`src/rtl/uart_pkg.sv`:
```
// Shared definitions for the UART transmitter/receiver pair: state encoding,
// baud divisor arithmetic and frame-shape helpers.
package uart_pkg;

  localparam logic [2:0] ST_IDLE   = 3'd0;
  localparam logic [2:0] ST_START  = 3'd1;
  localparam logic [2:0] ST_DATA   = 3'd2;
  localparam logic [2:0] ST_PARITY = 3'd3;
  localparam logic [2:0] ST_STOP   = 3'd4;

  typedef enum logic [2:0] {
    S_IDLE   = ST_IDLE,
    S_START  = ST_START,
    S_DATA   = ST_DATA,
    S_PARITY = ST_PARITY,
    S_STOP   = ST_STOP
  } uart_state_t;

  localparam int DATA_BITS  = 8;
  localparam int START_BITS = 1;

  // Clocks per bit, truncated toward zero.
  function automatic int calc_div(input int clk_freq, input int baud);
    return clk_freq / baud;
  endfunction

  // Frame length in bit periods, start through last stop bit.
  function automatic int frame_bits(input int parity_en, input int stop_bits);
    return START_BITS + DATA_BITS + ((parity_en != 0) ? 1 : 0) + stop_bits;
  endfunction

  function automatic logic calc_parity(input logic [7:0] data, input logic odd);
    return odd ? ~^data : ^data;
  endfunction

endpackage

```
`src/rtl/uart_baud_tick.sv`:
```
// Bit-period timer: counts 0..DIV-1 and flags the last count of each period.
// Shared between the UART transmitter and receiver.
module uart_baud_tick #(
  parameter int DIV = 16
) (
  input  logic sysclk,
  input  logic reset,
  input  logic clear,
  output logic tick
);

  localparam int CW = (DIV > 1) ? $clog2(DIV) : 1;
  localparam logic [CW-1:0] LAST = CW'(DIV - 1);

  if (DIV < 2) begin : g_bad_div
    $error("uart_baud_tick: DIV must be at least 2");
  end

  logic [CW-1:0] count_r;
  logic          tick_r;

  // Counter plus a registered tick that is high exactly while count_r == LAST.
  always_ff @(posedge sysclk or posedge reset) begin
    if (reset) begin
      count_r <= '0;
      tick_r  <= 1'b0;
    end else if (clear) begin
      count_r <= '0;
      tick_r  <= 1'b0;
    end else if (count_r == LAST) begin
      count_r <= '0;
      tick_r  <= 1'b0;
    end else begin
      count_r <= count_r + {{(CW-1){1'b0}}, 1'b1};
      tick_r  <= ((count_r + {{(CW-1){1'b0}}, 1'b1}) == LAST);
    end
  end

  assign tick = tick_r;

endmodule

```
`src/rtl/uart_sender.sv`:
```
// UART transmitter: accepts a byte on TX_EN while idle and serialises it as
// start, D0..D7, optional parity and 1 or 2 stop bits on a registered line.
module uart_sender
  import uart_pkg::*;
#(
  parameter int CLK_FREQ   = 100000000,
  parameter int BAUD       = 9600,
  parameter int PARITY_EN  = 0,
  parameter int PARITY_ODD = 0,
  parameter int STOP_BITS  = 1
) (
  input  logic       sysclk,
  input  logic       reset,
  input  logic [7:0] TX_DATA,
  input  logic       TX_EN,
  output logic       TX_STATUS,
  output logic       UART_TX
);

  localparam int   DIV       = calc_div(CLK_FREQ, BAUD);
  localparam logic USE_PAR   = (PARITY_EN != 0);
  localparam logic ODD_PAR   = (PARITY_ODD != 0);
  localparam logic LAST_STOP = (STOP_BITS == 2) ? 1'b1 : 1'b0;

  if (DIV < 2) begin : g_bad_div
    $error("uart_sender: CLK_FREQ/BAUD must be at least 2");
  end
  if ((STOP_BITS != 1) && (STOP_BITS != 2)) begin : g_bad_stop
    $error("uart_sender: STOP_BITS must be 1 or 2");
  end

  uart_state_t state_r;
  logic [2:0]  bit_idx_r;
  logic        stop_cnt_r;
  logic [7:0]  shift_r;
  logic        tx_line_r;
  logic        tx_status_r;
  logic        clear_s;
  logic        tick_s;

  // Hold the bit timer at zero while idle so every frame starts a fresh period.
  assign clear_s = (state_r == S_IDLE);

  uart_baud_tick #(
    .DIV (DIV)
  ) u_baud (
    .sysclk (sysclk),
    .reset  (reset),
    .clear  (clear_s),
    .tick   (tick_s)
  );

  // Frame sequencer; the byte register is only written on accept.
  always_ff @(posedge sysclk or posedge reset) begin
    if (reset) begin
      state_r     <= S_IDLE;
      bit_idx_r   <= 3'd0;
      stop_cnt_r  <= 1'b0;
      shift_r     <= 8'h00;
      tx_line_r   <= 1'b1;
      tx_status_r <= 1'b1;
    end else begin
      case (state_r)
        S_IDLE: begin
          if (TX_EN) begin
            shift_r     <= TX_DATA;
            state_r     <= S_START;
            bit_idx_r   <= 3'd0;
            tx_line_r   <= 1'b0;
            tx_status_r <= 1'b0;
          end else begin
            tx_line_r   <= 1'b1;
            tx_status_r <= 1'b1;
          end
        end
        S_START: begin
          if (tick_s) begin
            state_r   <= S_DATA;
            bit_idx_r <= 3'd0;
            tx_line_r <= shift_r[0];
          end
        end
        S_DATA: begin
          if (tick_s) begin
            if (bit_idx_r == 3'd7) begin
              if (USE_PAR) begin
                state_r   <= S_PARITY;
                tx_line_r <= calc_parity(shift_r, ODD_PAR);
              end else begin
                state_r    <= S_STOP;
                stop_cnt_r <= 1'b0;
                tx_line_r  <= 1'b1;
              end
            end else begin
              bit_idx_r <= bit_idx_r + 3'd1;
              tx_line_r <= shift_r[bit_idx_r + 3'd1];
            end
          end
        end
        S_PARITY: begin
          if (tick_s) begin
            state_r    <= S_STOP;
            stop_cnt_r <= 1'b0;
            tx_line_r  <= 1'b1;
          end
        end
        S_STOP: begin
          if (tick_s) begin
            if (stop_cnt_r == LAST_STOP) begin
              state_r     <= S_IDLE;
              tx_status_r <= 1'b1;
            end else begin
              stop_cnt_r <= 1'b1;
            end
          end
        end
        default: begin
          state_r     <= S_IDLE;
          tx_line_r   <= 1'b1;
          tx_status_r <= 1'b1;
        end
      endcase
    end
  end

  assign UART_TX   = tx_line_r;
  assign TX_STATUS = tx_status_r;

endmodule

```
`config.mk`:
```
export PLATFORM = ihp-sg13g2
export DESIGN_NAME = uart_sender
export DESIGN_NICKNAME = d
export VERILOG_FILES = /design/src/rtl/uart_pkg.sv /design/src/rtl/uart_baud_tick.sv /design/src/rtl/uart_sender.sv
export SDC_FILE = /design/constraint.sdc
export NUM_CORES = 1
export LEC_CHECK = 0
export BUFFER_PORTS_ARGS = -buffer_cell sg13g2_buf_2
export CAP_MARGIN = 20
export CORE_MARGIN = 25
export CORE_UTILIZATION = 58
export DETAILED_ROUTE_END_ITERATION = 10
export PLACE_DENSITY = 0.91
export SLEW_MARGIN = 0
export SYNTH_ARGS = -nofsm -noshare
export SYNTH_HDL_FRONTEND = slang
export SYNTH_SLANG_ARGS = --single-unit
export TNS_END_PERCENT = 10
```
`constraint.sdc`:
```
create_clock -name sysclk -period 1.1 [get_ports sysclk]
set_input_delay 0.22 -clock sysclk [delete_from_list [all_inputs] [get_ports sysclk]]
set_output_delay 0.22 -clock sysclk [all_outputs]
set_load 0.01 [all_outputs]
```
==> results of run 1 <==
[kinds of logic (layout without fill, tap and decap cells)]
logic type      Yosys count  after routing  share of synthesized area
buf+inv                  11             47                    0.03179
mux                      12             12                    0.07629
compound gates           19             19                    0.06420
xor+xnor                 13             13                    0.06612
flops                    31             31                     0.5321
simple gates             72             72                     0.2295
[sequential cells by signal, summed over array words and instances (netlist names)]
signal	cells
bit_idx_r	3
shift_r	8
UART_TX	1
u_baud.tick	1
TX_STATUS	1
state_r	3
u_baud.count_r	14
[repair_timing]
action                                  CTS  global route
hold endpoints to repair                  0             0
resized for setup                         0             3
endpoints found under the setup margin    0             8
[through the flow]
stage,utilization,TNS (ps)
global placement,0.6452,0
global route,0.6782,-48.84
finish,0.6782,0
detailed placement,0.6452,0
floorplan,-,0
CTS,0.6739,0
[cells in the final DEF (no fill, tap or decap), types with 2 or more instances in the layout]
cell	netlist	routed
mux2_1	12	12
and2_1	2	2
nor2_2	3	3
nand2_2	1	2
nand2_1	13	12
xor2_1	10	10
buf_1	1	17
xnor2_1	3	3
nor2_1	21	21
nand4_1	7	7
inv_1	5	6
o21ai_1	13	13
and4_1	3	3
a21oi_1	3	2
nand3_1	3	3
nand3b_1	3	3
dfrbpq_1	31	31
nor2b_1	4	4
buf_2	3	14
buf_4	2	10
nor4_1	3	2
nand2b_1	5	5
[path summary, 6_finish.rpt]
check / from / end / slack [ps] / depth (start not counted)
hold / removal: TX_DATA[1] / shift_r[1] / 200 / 2
hold reg to reg: TX_STATUS / TX_STATUS / 290 / 2
max in group asynchronous: reset / UART_TX / 500 / 3
setup reg to reg: state_r[1] / bit_idx_r[1] / 40 / 5
setup / recovery: state_r[1] / bit_idx_r[1] / 40 / 5
min in group asynchronous: reset / u_baud.count_r[1] / 340 / 2
[cell type report]
type	count	area [µm²]	share of cell area
Clock buffer	9	130.6	0.04068
Timing Repair Buffer	32	264.9	0.08249
Multi-Input combinational cell	116	1265	0.3938
Clock inverter	1	5.443	0.001695
Sequential cell	31	1519	0.4729
Inverter	5	27.22	0.008475
[layer usage]
layer | global-route usage | share of wire | up-vias
Metal4 | 0.001321 | 0.050 | 0
Metal2 | 0.1406 | 0.59 | 560
Metal1 | - | - | 643
Metal5 | 0 | 0 | -
Metal3 | 0.06308 | 0.35 | 53
[power groups by stage]
| stage | registers, µW | clock network [µW] | logic [µW] |
|---|---|---|---|
| CTS | 1490 | 567 | 32.4 |
| finish | 1490 | 552 | 31.8 |
| detailed placement | 1500 | 0 | 32.6 |
| global route | 1490 | 617 | 35.3 |
| floorplan | 1500 | 0 | 11.7 |
| global placement | 1500 | 0 | 30.5 |
==> qor.txt, run 1 <==
synth top area cells - dfrbpq_1 (53%), mux2_1 (7.6%), nor2_1 (5.3%), xor2_1 (5.1%), o21ai_1 (4.1%)
WL Metal3 - 1.658 mm
top-count cell post-synth - dfrbpq_1
Placer Congestion - 0.4675
WHS - 196.3 ps
Max stage delay on crit path - 270 ps
synthesis-to-finish area growth - 12.52%
vias in the first global route - 1239
CP Max Fanout - 8
max cap viols - 0
pre-CTS setup slack - 29.20 ps
Worst-path clk slew - 40 ps
fraction of layout cells with a size suffix above 1 - 0.1649
port bufs - 12
CTS tree - done
cell count after placement - 184
Skew-Pair Late Insertion Delay - 220 ps
crit path kind - reg -> reg
Sink Count - 31
post-synth cell types - 29
Placed Area - 3055 µm²
final hold violation count - 0
Internal - 1801 µW
Clock power frac - 0.267
Critical Path AT - 1150 ps
Hold/Removal Path Class - in -> reg
top_reg_cell synth - dfrbpq_1
Leak Pwr - 0.1117 µW
IO Count - 13
final period utilization - 0.9612
cell taking the most area after synthesis - dfrbpq_1
Max Fclk - 0.9458 GHz
fin crit period - 1057 ps
VDD IR-drop max - 9.448 mV
vias per cell - 6.474
pwr/cell area - 645.0 nW/µm²
Root Buffer - buf_4
Sw Ratio - 0.1305
CP Launch Type - flop
Seq/Total Area, Yosys - 0.5321
row count - 18
Initial Util - 0.6027
Die W - 120.2 µm
Synth top area share - 0.5321
Layout Skew - 5.307 ps
Ant. Diodes - 0
final number of max-transition violations - 0
status - finished clean
design area - 3211 µm²
post-synth net total - 169
largest net degree at the start of global routing - 9
Initial DRC Count - 113
crit end category - flop
drt pass-1 iters - 4
Power Total - 2072 µW
number of tapcells - 0
DRC violations left - 0
routed length on Metal4 - 235 µm
Relative slew margins - 0.9068
warnings from Yosys - 1
HPWL after detailed placement - 3.605 mm
Post-Syn Area per Cell - 18.06 µm²
first-pass GRT wire length - 7.581 mm
crit-path cells - nand2_2 > nor4_1 > a21oi_2 > o21ai_1 > o21ai_1
most instantiated cells after synthesis - dfrbpq_1 (31), nor2_1 (21), nand2_1 (13), o21ai_1 (13), mux2_1 (12)
Detailed Route WL - 4.672 mm
post-DR wirelength/cell - 24.08 µm
Seq pwr share - 0.718
Metal2 Routed Length - 2.778 mm
initial antenna violation count - 0
CP max stage cell - dfrbpq_1
Combinational Power Share - 0.015
hold buffer count at cts - 0
max-fanout violation count - 0
Longest Clk Path Bufs - 2
Slew @ Worst Pin - 233.7 ps
CP delay by family, top - simple AND/OR/NAND/NOR gates
# H-tree levels - 3
DRT antenna net count - 0
Synth Register Bits - 31
Post-Syn Area - 2854 µm²
Buf/Inv on CP - 0
Setup violations, final - 0
RSZ-0062 raised after global routing - yes
Post-CTS Setup Bufs - 0
Die H - 120.2 µm
FILL cells - 225
Layout Cells excl Fill - 194
total gr overflow - 0
CTS Buf Count - 9
final net count - 206
All-Layer GR Usage - 0.04884
die area - 14440 µm²
Core Region - 4736 µm²
setup ws final - 42.64 ps
via count - 1256
post-synthesis cell count - 158
switching power - 270.3 µW
Critical Path RT - 1190 ps
most frequent CP cell - o21ai_1
(Power assumes the default switching activity.)
==> run 2: changes to the inputs <==
Clock period 1.1 ns to 1.2 ns, I/O delays scaled along.
==> qor.txt, run 2 (synthesis results as in run 1) <==
status - finished clean
IO Count - 13
All-Layer GR Usage - 0.04905
largest net degree at the start of global routing - 9
crit-path cells - nand4_1 > nor2_2 > nand2_2 > mux2_1 > and4_1
Detailed Route WL - 4.428 mm
Max stage delay on crit path - 240 ps
Critical Path RT - 1300 ps
most common cell after layout, fill and taps aside - dfrbpq_1
first-pass GRT wire length - 7.466 mm
Slew @ Worst Pin - 253.0 ps
total gr overflow - 0
RSZ-0062 raised after global routing - no
fin crit period - 1092 ps
Initial DRC Count - 99
HPWL after detailed placement - 3.309 mm
max reg flops - 14
worst r2r path cells - 5
Hold/Removal Path Class - in -> reg
crit end category - flop
Placer Congestion - 0.4668
DRC violations left - 0
Initial Util - 0.6027
CP Max Fanout - 6
most frequent cells in the layout - dfrbpq_1 (31), nor2_1 (21), buf_2 (14)
Core Region - 4736 µm²
Critical Path AT - 1190 ps
DRT antenna net count - 0
Worst-path clk slew - 40 ps
reg-to-reg startpoint - u_baud.count_r[0]
row count - 18
largest register by flop count - u_baud.count_r
pre-CTS setup slack - 124.9 ps
Metal2 GRT Util - 0.1370
CP Launch Type - flop
hold path depth - 2
Max Fclk - 0.9157 GHz
max-fanout violation count - 0
Metal4 usage - 0.001981
Setup TNS Final - 0 ps
Longest Clk Path Bufs - 2
fraction of layout cells with a size suffix above 1 - 0.1613
global routing usage on Metal3 - 0.06611
number of tapcells - 0
Die H - 120.2 µm
final period utilization - 0.9101
pwr/cell area - 603.6 nW/µm²
Skew-Pair Late Insertion Delay - 220 ps
Sink Count - 31
port bufs - 12
biggest regs - u_baud.count_r x14, shift_r x8
initial antenna violation count - 0
CTS tree - done
Worst R2R Setup Slack - 110 ps
CTS Buf Count - 9
max cap viols - 0
Post-CTS Setup Bufs - 0
Hold Crit Endpoint - shift_r[2]
Relative slew margins - 0.8991
final number of max-transition violations - 0
die area - 14440 µm²
Root Buffer - buf_4
hold_sp - TX_DATA[2]
hold buffer count at cts - 0
CP max stage cell - dfrbpq_1
busiest layer in global routing - Metal2
final net count - 198
Layout Skew - 2.673 ps
# H-tree levels - 3
vias in the first global route - 1229
drt pass-1 iters - 4
crit path kind - reg -> reg
final hold violation count - 0
via count - 1217
Buf/Inv on CP - 0
vias per cell - 6.543
setup ws final - 107.9 ps
CP delay by family, top - simple AND/OR/NAND/NOR gates
reg-to-reg critical path endpoint - u_baud.tick
Setup violations, final - 0
Leak Pwr - 0.1151 µW
Die W - 120.2 µm
VDD IR-drop max - 3.694 mV
synthesis-to-finish area growth - 10.68%
post-DR wirelength/cell - 23.81 µm
PostCTS Resize Cnt - 0
Ant. Diodes - 0
[run 2: cell count changes in the layout (fill, tap and decap cells not counted), sizes merged]
cell  change
buf       -8
[run 2: worst reg2reg max path: stages (launching register included)]
cell and delay, ps:
dfrbpq_1 240, nand4_1 180, nor2_2 170, nand2_2 90, mux2_1 150, and4_1 150
[run 2: metal layers]
layer / wire (µm) / up-vias
Metal1: - / 621
Metal2: 2456 / 539
Metal3: 1699 / 57
Metal4: 272 / 0
Metal5: 0 / -
[run 2: layout make-up]
type                    instances  area, µm²
inverters                       5      27.22
repair buffers                 24      232.2
clock buffers                   9      130.6
fillers                       221       1577
flip-flops and latches         31       1519
clock inverters                 1      5.443
multi-input cells             116       1245
[run 2: per-stage QoR]
stage,area [µm²],std cells,total power (µW),hold WS (ps),util
CTS,3159,186,1926,199.1,0.6671
global placement,3023,176,1411,274.7,0.6383
floorplan,2854,158,1388,260.5,-
global route,3159,186,1978,188.4,0.6671
detailed placement,3023,176,1412,283.9,0.6383
finish,3159,186,1907,215.6,0.6671
[run 2: report_power, final]
group | switching (µW) | internal, µW
clock network | 233 | 276
logic | 18.2 | 16.2
registers | 0 | 1360
[run 2: how the worst max path moves through the flow]
stage | depth (start not counted) | slack, ps | end | from
floorplan | 5 | 210 | u_baud.tick | u_baud.count_r[0]
global placement | 5 | 160 | u_baud.tick | u_baud.count_r[0]
detailed placement | 5 | 120 | u_baud.tick | u_baud.count_r[0]
CTS | 5 | 120 | u_baud.tick | u_baud.count_r[0]
global route | 5 | 30 | u_baud.tick | u_baud.count_r[0]
finish | 5 | 110 | u_baud.tick | u_baud.count_r[0]
==> run 3: changes to the inputs <==
Settings changed: BUFFER_PORTS_ARGS -buffer_cell sg13g2_buf_2 to -buffer_cell sg13g2_buf_1, CORE_ASPECT_RATIO set to 0.75, CORE_UTILIZATION 58 to 35, PLACE_DENSITY 0.91 to 0.63.
==> qor.txt, run 3 (synthesis results as in run 1) <==
Detailed Route WL - 4.226 mm
Die H - 128.2 µm
VDD IR-drop max - 2.645 mV
CP delay by family, top - simple AND/OR/NAND/NOR gates
max cap viols - 0
Relative slew margins - 0.9028
crit end category - flop
synthesis-to-finish area growth - 9.600%
Ant. Diodes - 0
CTS tree - done
FILL cells - 493
largest register by flop count - u_baud.count_r
Setup TNS Final - 0 ps
max-fanout violation count - 0
Setup violations, final - 0
# H-tree levels - 3
Worst-path clk slew - 40 ps
CTS Buf Count - 9
via count - 1147
CP max stage cell - dfrbpq_1
Leak Pwr - 0.3066 µW
total gr overflow - 0
Max stage delay on crit path - 230 ps
final net count - 201
IO Count - 13
CP Max Fanout - 5
Sink Count - 31
crit path kind - reg -> reg
fraction of layout cells with a size suffix above 1 - 0.08995
Skew-Pair Late Insertion Delay - 220 ps
Die W - 154.3 µm
Layout Skew - 6.171 ps
final period utilization - 0.9025
Longest Clk Path Bufs - 2
vias in the first global route - 1232
final hold violation count - 0
first-pass GRT wire length - 6.904 mm
row count - 20
Root Buffer - buf_4
die area - 19780 µm²
Max Fclk - 0.9234 GHz
crit-path cells - nand4_1 > nor2_2 > buf_2 > nand4_1 > xor2_1 > nor2_2
port bufs - 12
reg-to-reg startpoint - u_baud.count_r[2]
Placed Area - 2974 µm²
design area - 3128 µm²
Placer Congestion - 0.4648
DRC violations left - 0
number of tapcells - 0
Hold/Removal Path Class - in -> reg
post-DR wirelength/cell - 22.36 µm
max reg flops - 14
RSZ-0062 raised after global routing - no
most frequent cells in the layout - dfrbpq_1 (31), buf_1 (24), nor2_1 (21)
DRT antenna net count - 0
All-Layer GR Usage - 0.03125
biggest regs - u_baud.count_r x14, shift_r x8
pwr/cell area - 609.0 nW/µm²
vias per cell - 6.069
hold_sp - TX_DATA[6]
fin crit period - 1083 ps
HPWL after detailed placement - 3.209 mm
Buf/Inv on CP - 1
Core Region - 7838 µm²
initial antenna violation count - 0
Critical Path RT - 1300 ps
Worst Setup SP - u_baud.count_r[2]
final number of max-transition violations - 0
Critical Path AT - 1180 ps
Slew @ Worst Pin - 243.8 ps
Initial DRC Count - 48
drt pass-1 iters - 4
Initial Util - 0.3641
largest net degree at the start of global routing - 9
hold buffer count at cts - 0
status - finished clean
CP Launch Type - flop
most common cell after layout, fill and taps aside - dfrbpq_1
[run 3: where the power goes]
part           switching (µW)  internal (µW)
Clock                     241            276
Combinational            16.8           7.70
Sequential                  0           1360
[run 3: area by class of cell]
| type | instances | area [µm²] | area share |
|---|---|---|---|
| Clock buffer | 9 | 130.6 | 0.04176 |
| Clock inverter | 1 | 5.443 | 0.001740 |
| Inverter | 5 | 27.22 | 0.008701 |
| Multi-Input combinational cell | 116 | 1245 | 0.3979 |
| Sequential cell | 31 | 1519 | 0.4855 |
| Timing Repair Buffer | 27 | 201.4 | 0.06438 |
[run 3: worst paths after layout]
| path | endpoint | slack, ps | cells after the start |
|---|---|---|---|
| setup / recovery | u_baud.count_r[12] | 120 | 6 |
| hold / removal | shift_r[6] | 200 | 2 |
| setup reg to reg | u_baud.count_r[12] | 120 | 6 |
| hold reg to reg | TX_STATUS | 290 | 2 |
| max in group asynchronous | state_r[0] | 540 | 3 |
| min in group asynchronous | shift_r[6] | 340 | 2 |
[run 3: stage by stage]
step / total power (µW) / std cells / hold slack (ps) / util / setup slack [ps]
6_report: 1905 / 189 / 203.3 / 0.3991 / 117.0
5_1_grt: 1953 / 189 / 194.6 / 0.3991 / 27.50
4_1_cts: 1916 / 187 / 197.4 / 0.3968 / 87.01
3_5_place_dp: 1403 / 177 / 282.6 / 0.3794 / 103.8
3_3_place_gp: 1402 / 177 / 277.4 / 0.3794 / 155.3
2_1_floorplan: 1388 / 158 / 260.5 / - / 208.7
[run 3: per-layer routing]
metal / global-route usage / up-vias / wire length, µm
Metal5: 0 / - / 0
Metal4: 0 / 0 / 32
Metal2: 0.07167 / 516 / 2054
Metal1: - / 627 / -
Metal3: 0.05524 / 4 / 2138
[run 3: repair_timing]
item,CTS,global route
setup buffers,0,2
endpoints found under the hold margin,0,0
endpoints found under the setup margin,0,1
resized for setup,0,0
